File: config.mk
export PLATFORM = asap7
export DESIGN_NAME = y86_hazard_unit
export DESIGN_NICKNAME = d
export VERILOG_FILES = /design/src/rtl/y86_pkg.sv /design/src/rtl/y86_hazard_detect.sv /design/src/rtl/y86_hazard_unit.sv
export SDC_FILE = /design/constraint.sdc
export NUM_CORES = 1
export LEC_CHECK = 0
export ABC_AREA = 1
export BUFFER_PORTS_ARGS = -buffer_cell BUFx2_ASAP7_75t_R
export CAP_MARGIN = 30
export CORE_MARGIN = 0.5
export CORE_UTILIZATION = 50
export CORNER = TC
export CTS_BUF_LIST = BUFx8_ASAP7_75t_R
export DETAILED_ROUTE_END_ITERATION = 12
export PLACE_DENSITY_LB_ADDON = 0.2
export REMOVE_ABC_BUFFERS = 1
export SYNTH_ARGS = -nofsm -noshare
export SYNTH_HDL_FRONTEND = slang
export SYNTH_SLANG_ARGS = --single-unit
File: constraint.sdc
# times in ps, capacitances in fF
create_clock -name clk -period 295 [get_ports clk]
set_clock_uncertainty 10 [all_clocks]
set_input_delay 29.5 -clock clk [delete_from_list [all_inputs] [get_ports clk]]
set_output_delay 29.5 -clock clk [all_outputs]
set_load 0.5 [all_outputs]
File: src/rtl/y86_pkg.sv
// Shared constants and types for the Y86-64 pipeline control logic.
// Also holds the control-bundle helpers used by y86_hazard_unit.
package y86_pkg;

    localparam logic [3:0] IHALT   = 4'h0;
    localparam logic [3:0] INOP    = 4'h1;
    localparam logic [3:0] IMRMOVQ = 4'h5;
    localparam logic [3:0] IJXX    = 4'h7;
    localparam logic [3:0] IRET    = 4'h9;
    localparam logic [3:0] IPOPQ   = 4'hB;

    // One-hot status codes
    localparam logic [3:0] SAOK = 4'b1000;
    localparam logic [3:0] SHLT = 4'b0100;
    localparam logic [3:0] SADR = 4'b0010;
    localparam logic [3:0] SINS = 4'b0001;

    typedef enum logic [1:0] {
        ST_RUN   = 2'd0,
        ST_MWAIT = 2'd1,
        ST_DRAIN = 2'd2,
        ST_HALT  = 2'd3
    } haz_state_t;

    typedef struct packed {
        logic f_stall;
        logic d_stall;
        logic e_stall;
        logic m_stall;
        logic w_stall;
        logic d_bubble;
        logic e_bubble;
        logic m_bubble;
        logic w_bubble;
        logic setcc;
    } haz_ctrl_t;

    // Normal-flow controls from the three hazard terms (setcc left at 0)
    function automatic haz_ctrl_t run_ctrl(input logic load_use, input logic ret_pend,
                                           input logic mispred);
        haz_ctrl_t c;
        c          = '0;
        c.f_stall  = load_use | ret_pend;
        c.d_stall  = load_use;
        c.e_bubble = mispred | load_use;
        c.d_bubble = mispred | (ret_pend & ~load_use);
        return c;
    endfunction

    // Freeze F..M and push a bubble into W while data memory is busy
    function automatic haz_ctrl_t wait_ctrl();
        haz_ctrl_t c;
        c          = '0;
        c.f_stall  = 1'b1;
        c.d_stall  = 1'b1;
        c.e_stall  = 1'b1;
        c.m_stall  = 1'b1;
        c.w_bubble = 1'b1;
        return c;
    endfunction

endpackage

File: src/rtl/y86_hazard_detect.sv
// Combinational hazard terms: load/use, pending ret, and branch mispredict.
module y86_hazard_detect
    import y86_pkg::*;
#(
    parameter int               REG_W  = 4,
    parameter logic [REG_W-1:0] NO_REG = '1
) (
    input  logic [3:0]       D_icode,
    input  logic [3:0]       E_icode,
    input  logic [3:0]       M_icode,
    input  logic [REG_W-1:0] d_srcA,
    input  logic [REG_W-1:0] d_srcB,
    input  logic [REG_W-1:0] E_dstM,
    input  logic             e_Cnd,
    output logic             load_use,
    output logic             ret_pend,
    output logic             mispred
);

    // A load in E whose destination feeds a decode source; NO_REG never matches
    assign load_use = ((E_icode == IMRMOVQ) || (E_icode == IPOPQ)) &&
                      (E_dstM != NO_REG) &&
                      ((E_dstM == d_srcA) || (E_dstM == d_srcB));

    assign ret_pend = (D_icode == IRET) || (E_icode == IRET) || (M_icode == IRET);

    // Branches are predicted taken, so a not-taken jXX is a mispredict
    assign mispred  = (E_icode == IJXX) && !e_Cnd;

endmodule

File: src/rtl/y86_hazard_unit.sv
// Registered pipeline-control unit: stall/bubble/setcc generation with a
// data-memory wait handshake (timeout) and an exception drain/halt FSM.
// Optional hazard performance counters are built when HAZ_PERF_CNT_EN is defined.
module y86_hazard_unit
    import y86_pkg::*;
#(
    parameter int               REG_W       = 4,
    parameter logic [REG_W-1:0] NO_REG      = '1,
    parameter int               MEM_TIMEOUT = 16,
    parameter int               CNT_W       = 32
) (
    input  logic             clk,
    input  logic             reset_n,
    input  logic [3:0]       D_icode,
    input  logic [3:0]       E_icode,
    input  logic [3:0]       M_icode,
    input  logic [REG_W-1:0] d_srcA,
    input  logic [REG_W-1:0] d_srcB,
    input  logic [REG_W-1:0] E_dstM,
    input  logic             e_Cnd,
    input  logic [3:0]       m_stat,
    input  logic [3:0]       W_stat,
    input  logic             m_mem_req,
    input  logic             m_mem_ready,
    output logic             F_stall,
    output logic             D_stall,
    output logic             E_stall,
    output logic             M_stall,
    output logic             W_stall,
    output logic             D_bubble,
    output logic             E_bubble,
    output logic             M_bubble,
    output logic             W_bubble,
    output logic             setcc,
    output logic             halted,
    output logic             mem_timeout
`ifdef HAZ_PERF_CNT_EN
   ,output logic [CNT_W-1:0] cnt_loaduse,
    output logic [CNT_W-1:0] cnt_mispred,
    output logic [CNT_W-1:0] cnt_ret,
    output logic [CNT_W-1:0] cnt_memwait
`endif
);

    localparam int              WC_W    = (MEM_TIMEOUT > 2) ? $clog2(MEM_TIMEOUT) : 1;
    localparam logic [WC_W-1:0] WC_LAST = WC_W'(MEM_TIMEOUT - 1);

    haz_state_t      state_q, state_d;
    haz_ctrl_t       ctrl;
    logic [WC_W-1:0] wcnt_q;
    logic            load_use, ret_pend, mispred, mem_wait, timeout;
    logic            m_aok, w_aok;

    y86_hazard_detect #(.REG_W(REG_W), .NO_REG(NO_REG)) u_detect (
        .D_icode  (D_icode),
        .E_icode  (E_icode),
        .M_icode  (M_icode),
        .d_srcA   (d_srcA),
        .d_srcB   (d_srcB),
        .E_dstM   (E_dstM),
        .e_Cnd    (e_Cnd),
        .load_use (load_use),
        .ret_pend (ret_pend),
        .mispred  (mispred)
    );

    assign mem_wait = m_mem_req && !m_mem_ready;
    assign m_aok    = (m_stat == SAOK);
    assign w_aok    = (W_stat == SAOK);
    // Ready on the last allowed cycle still wins over the timeout
    assign timeout  = (MEM_TIMEOUT != 0) && (state_q == ST_MWAIT) && !m_mem_ready &&
                      (wcnt_q == WC_LAST);

    // Next-state and control outputs from current state and inputs
    always_comb begin
        ctrl    = '0;
        state_d = state_q;
        case (state_q)
            ST_RUN: begin
                if (mem_wait)    ctrl = wait_ctrl();
                else if (!m_aok) ctrl.m_bubble = 1'b1;
                else             ctrl = run_ctrl(load_use, ret_pend, mispred);
                ctrl.setcc = !mem_wait && (E_icode != IHALT) && m_aok && w_aok;
                // A retiring exception beats a concurrent memory wait
                if (!w_aok)        state_d = ST_HALT;
                else if (mem_wait) state_d = ST_MWAIT;
                else if (!m_aok)   state_d = ST_DRAIN;
            end
            ST_MWAIT: begin
                if (!m_mem_ready) ctrl = wait_ctrl();
                else if (!m_aok)  ctrl.m_bubble = 1'b1;
                else              ctrl = run_ctrl(load_use, ret_pend, mispred);
                if (m_mem_ready)  state_d = ST_RUN;
                else if (timeout) state_d = ST_HALT;
            end
            ST_DRAIN: begin
                ctrl.f_stall  = 1'b1;
                ctrl.d_stall  = 1'b1;
                ctrl.m_bubble = 1'b1;
                ctrl.w_stall  = !w_aok;
                if (!w_aok) state_d = ST_HALT;
            end
            ST_HALT: begin
                ctrl.f_stall = 1'b1;
                ctrl.d_stall = 1'b1;
                ctrl.e_stall = 1'b1;
                ctrl.m_stall = 1'b1;
                ctrl.w_stall = 1'b1;
            end
            default: state_d = ST_RUN;
        endcase
    end

    // State register, wait counter and sticky timeout flag
    always_ff @(posedge clk or negedge reset_n) begin
        if (!reset_n) begin
            state_q     <= ST_RUN;
            wcnt_q      <= '0;
            mem_timeout <= 1'b0;
        end else begin
            state_q <= state_d;
            if (state_q == ST_RUN && state_d == ST_MWAIT)
                wcnt_q <= '0;
            else if (state_q == ST_MWAIT && !m_mem_ready)
                wcnt_q <= wcnt_q + WC_W'(1);
            if (timeout)
                mem_timeout <= 1'b1;
        end
    end

    assign F_stall  = ctrl.f_stall;
    assign D_stall  = ctrl.d_stall;
    assign E_stall  = ctrl.e_stall;
    assign M_stall  = ctrl.m_stall;
    assign W_stall  = ctrl.w_stall;
    assign D_bubble = ctrl.d_bubble;
    assign E_bubble = ctrl.e_bubble;
    assign M_bubble = ctrl.m_bubble;
    assign W_bubble = ctrl.w_bubble;
    assign setcc    = ctrl.setcc;
    assign halted   = (state_q == ST_HALT);

`ifdef HAZ_PERF_CNT_EN
    logic [3:0]            cnt_inc;
    logic [3:0][CNT_W-1:0] cnt_q;

    assign cnt_inc = {mem_wait, ret_pend, mispred, load_use};

    // Saturating event counters, live only in RUN/MWAIT
    always_ff @(posedge clk or negedge reset_n) begin
        if (!reset_n) begin
            cnt_q <= '0;
        end else if (state_q == ST_RUN || state_q == ST_MWAIT) begin
            for (int i = 0; i < 4; i++)
                if (cnt_inc[i] && (cnt_q[i] != {CNT_W{1'b1}}))
                    cnt_q[i] <= cnt_q[i] + CNT_W'(1);
        end
    end

    assign cnt_loaduse = cnt_q[0];
    assign cnt_mispred = cnt_q[1];
    assign cnt_ret     = cnt_q[2];
    assign cnt_memwait = cnt_q[3];
`endif

endmodule

# Yosys cells after proc, flatten, opt, wreduce, memory -nomap -nowiden
# Cells that the tools add are included.
# word_totals
reg_bits	7
latch_bits	0
ram_bits	0
mem_bits_ro	0
input_bits	37
out_inout_bits	12
wordCells	66
n_memories	0
# op_classes
add_sub_neg	1
n_mul	0
n_div	0
order_cmp	0
n_eq_ne	16
n_shift	0
mux	19
bitwise	5
reduce_logical	22
# op_table
operator	count
equality test 4 bit (second input constant)	7
2-to-1 mux 10 bit	2
case mux 2 bit (3 select lines)	3
2-to-1 mux 2 bit	6
logical AND 1 bit	10
equality test 4 x 3 -> 1 bit (second input constant)	2
equality test 4 bit	2
2-to-1 mux 4 bit	2
case mux 2 bit (2 select lines)	2
2-to-1 mux 7 bit	1
adder 4 x 1 -> 4 bit (second input constant)	1
equality test 2 x 1 -> 1 bit (second input constant)	2
equality test 2 bit (second input constant)	2
zero test 1 bit	4
logical OR 1 bit	4
!= test 4 bit (second input constant)	1
case mux 1 bit (4 select lines)	1
nonzero test 4 bit	1
OR 1 bit	3
case mux 1 bit (3 select lines)	1
zero test 2 bit	1
nonzero test 2 bit	1
OR reduction 2 bit	1
AND 1 bit	1
2 further kinds	2

# Longest topological paths before layout
# depth
word_depth	10
ltp_mapped	7
ltp_nobuf	7

# Modules after synthesis
# From an unflattened synthesis, not the netlist that was laid out.
# unflattened
cells_unflattened	114
hier_area_um2	13.399
# modules_own_cells
mod	n_inst	cells_each	area_each_um2	seq_area_each_um2
y86_hazard_unit	1	79	9.506	2.654
y86_hazard_detect	1	35	3.893	0.000

# Worst setup path before layout
# OpenSTA, ideal clock, no wires.
# synth_path
kind	register to register
startpoint	register state_q[0]
endpoint	register wcnt_q[0]
setup_time_ps	23.8
arrival_ps	196.4
required_time_ps	261.2
path_slack_ps	64.7
stages_incl_launch_ff	8
n_path_buf	0
period_less_slack_ps	230.3
cell_sequence	DFFASRHQNx1 INVx3 NAND2x2 NOR2x1 INVx2 OAI21x1 NOR3x2 NOR2x1
# synth_via
elab_chain_len	9
word_cells_on_any_way	16
cone_classes	3 x eq/ne; 8 x mux; 5 x reduce/logical
# synth_rtl
item	line_no	source
start: declaration	y86_hazard_unit.sv:48	haz_state_t state_q, state_d;
start signal: assignment	y86_hazard_unit.sv:121	state_q <= state_d;
equality test 2 x 1 -> 1 bit	y86_hazard_unit.sv:71, y86_hazard_unit.sv:78, y86_hazard_unit.sv:124	
logical AND 1 bit	y86_hazard_unit.sv:71, y86_hazard_unit.sv:124	
logical AND 1 bit	y86_hazard_unit.sv:71	assign timeout = (MEM_TIMEOUT != 0) && (state_q == ST_MWAIT) && !m_mem_ready &&
2-to-1 mux 2 bit	y86_hazard_unit.sv:94	else if (timeout) state_d = ST_HALT;
2-to-1 mux 2 bit	y86_hazard_unit.sv:93	if (m_mem_ready) state_d = ST_RUN;
case mux 2 bit (3 select lines)	y86_hazard_unit.sv:78	case (state_q)
equality test 2 x 1 -> 1 bit	y86_hazard_unit.sv:122	if (state_q == ST_RUN && state_d == ST_MWAIT)
logical AND 1 bit	y86_hazard_unit.sv:122	
2-to-1 mux 4 bit or nonzero test 2 bit (tied branches)	n/a	
end signal: assignment	y86_hazard_unit.sv:125	wcnt_q <= wcnt_q + WC_W'(1);
end: declaration	y86_hazard_unit.sv:50	logic [WC_W-1:0] wcnt_q;
# Several ways; a longest one is shown, not always the timed one.
# A chain may end at the register's enable or synchronous reset.

# Worst setup path after layout
# layout_path
startpoint	register state_q[1]
endpoint	output port F_stall
# layout_via
elab_chain_len	3
word_cells_on_any_way	6
cone_classes	3 x eq/ne; 1 x mux; 2 x reduce/logical
# layout_rtl
item	line_no	source
equality test 2 bit	y86_hazard_unit.sv:78	
OR reduction 2 bit (no line)	n/a	
case mux 2 bit (3 select lines) (*)	y86_hazard_unit.sv:78	
end: declaration	y86_hazard_unit.sv:25	output logic F_stall,
# Every way passes the cells marked *; elsewhere a longest branch is shown, timed or not.

==> out/metrics.yaml <==
run_status: "finished clean"
netlist_area_sq_um: 14.17
areaGrowthSynthToFinish_pct: 42.08
ys_ff_latch: 7
critPathMaxFanout: 5
relSlewSlack_pct: 83.96
grt_pass1_wl_microns: 453
report.final.slew_viol_count: 0
synth_commonest_cells: "NAND2x1, NOR2x1, INVx1"
yosys.area_share.xor_xnor_pct: 21.50
avgSynthCellArea_sq_um: 0.1162
num_vias: 1234
postLayoutSetupSlackWorst_ps: 14.22
grt_pass1_vias: 1161
place_inst: 213
die_height_microns: 6.323
routedWlPerCell_microns: 1.246
rsz0062_at_grt: "false"
timing.final.crit_share_pct: 95.18
num_rows: 19
cts_resized: 0
fmax_ghz: 3.561
post-dp-hpwl_microns: 230.7
start_kind: "flop"
grt_max_degree: 8
antennaDiodeCount: 0
ys.flop_type: "DFFASRHQNx1"
yosysWarnings: 1
stdcell_count: 224
clock-sinks: 7
drtIter0Drc: 0
tightest_slew_ps: 51.32
fin_crit_ps: 280.8
dieArea_sq_um: 39.98
fill_cells: 153
final_area_sq_um: 20.14
setup_viol: 0
place.gp.congestion: 0.5150
power_leakage_nw: 17.43
power_mw: 0.1067
crit_arrival_ps: 241
cts_max_level: 1
root_buffer: "BUFx8"
ys_seq_area_share_pct: 18.72
clockBufferDepth: 2
synth_compound_area_share_pct: 12.14
cts_buffers: 3
path_clk_slew_ps: 11
place_ws_ps: 52.37
core_sq_um: 26.87
drc_errors: 0
critical_path_required_ps: 256
critPathKind: "reg2out"
vdd_ir_drop_max_uv: 3114
synth-simple-area-share_pct: 41.56
synth_fa_ha_area_share_pct: 0
placed_cell_area_sq_um: 18.97
cts_tree: "built"
dr.pass1.iters: 1
worst_setup_path_end_kind: "output pin"
ant_nets: 0
io_buffers: 48
async_flop_share_pct: 100.0
drv.max_cap_violation_count: 0
synth_cells: 122
synth_comb_area_leader: "simple AND/OR/NAND/NOR gates"
yosysTopAreaCell: "DFFASRHQNx1"
track_usage_pct: 8.622
start_util_pct: 52.74
min_path_type: "in2async"
clk_latency_ps: 42
io_pins: 49
fp.dieW_microns: 6.323
ys_top_cells_by_area: "DFFASRHQNx1, NAND2x1, NOR2x1, XNOR2x2, XOR2x2"
power_density_nw_per_um2: 5300
yosysMostFrequentCell: "NAND2x1"
ys_types: 22
viasPerCell: 5.509
drive_above_1_share_pct: 47.85
hold_viol_final: 0
yosys.area.top_type_share_pct: 18.72
grt.overflow.total: 0
routed_wl_microns: 279
fin_nets: 224
setup_tns_ps: 0
[flip-flops by register name, summed over array words and instances, names as in the netlist]
name and cells:
mem_timeout 1, state_q 2, wcnt_q 4
[what timing repair did]
item / 4_1_cts / 5_1_grt
endpoints found under the hold margin: 7 / 0
setup endpoints to repair: 0 / 1
hold buffers: 2 / 0
setup buffers: 0 / 5
[cells by family after synthesis]
logic type             count (synthesis)
AO/OA/AOI/OAI                         15
XOR/XNOR                              19
flip-flops                             7
AND/OR/NAND/NOR                       63
buffers and inverters                 17
other                                  1
[cells in the final DEF, fill, tap and decap left out, drive strengths merged, types with 4 or more instances in the layout]
cell type,count
NOR2,20
XOR2,9
INV,17
AND2,4
NAND2,23
TIEHI,7
AOI21,5
XNOR2,10
OR3,5
DFFASRHQN,7
OAI21,6
BUF,58
[power by group]
group	switching [mW]	internal [mW]	total, mW	leakage [nW]
registers	0	0.0242	0.0242	1.45
clock network	0.0123	0.0351	0.0474	0.767
logic	0.0162	0.0190	0.0352	15.2
total	0.0285	0.0782	0.107	17.4
[final timing paths]
path / startpoint / slack [ps] / cells past startpoint / endpoint
min reg2reg: mem_timeout / 46 / 1 / mem_timeout
max in group asynchronous: reset_n / 258 / 3 / wcnt_q[0]
max: state_q[1] / 14 / 6 / F_stall
min: reset_n / 4 / 3 / mem_timeout
min in group clk: m_mem_ready / 41 / 5 / state_q[0]
max reg2reg: state_q[0] / 48 / 8 / wcnt_q[0]
[metal layers]
| metal | wire, microns | part of all wire, % | track usage, % | up-vias |
|---|---|---|---|---|
| M1 | - | - | - | 499 |
| M5 | 11 | 3.9 | 2.976 | 0 |
| M3 | 138 | 49 | 16.92 | 78 |
| M2 | 98 | 35 | 17.86 | 633 |
| M6 | 0 | 0 | 0 | 0 |
| M7 | 0 | 0 | 0 | - |
| M4 | 30 | 11 | 4.649 | 24 |
[per-stage QoR]
step,utilization [%],hold slack [ps]
after floorplan,-,-1.663
after global placement,70.59,17.99
after detailed placement,70.59,18.41
after CTS,73.30,4.347
after global routing,74.93,5.280
final,74.93,4.422
[critical path, cell delays in order, from the launching register on]
cell and delay, ps:
DFFASRHQNx1 75, AND2x2 37, AO21x1 29, INVx1 14, AOI21x1 13, NAND2x1 13
BUFx2 18
[cell type report]
class	instances	area, sq um	area share [%]
tie	7	0.3062	1.521
sequential	7	2.654	13.18
tap	38	1.108	5.503
multi-input combinational	97	10.66	52.93
clock inverter	1	0.05832	0.2896
clock buffer	3	0.5249	2.607
inverter	16	0.7436	3.693
timing repair buffer	55	4.082	20.28
(Power assumes the default switching activity.)
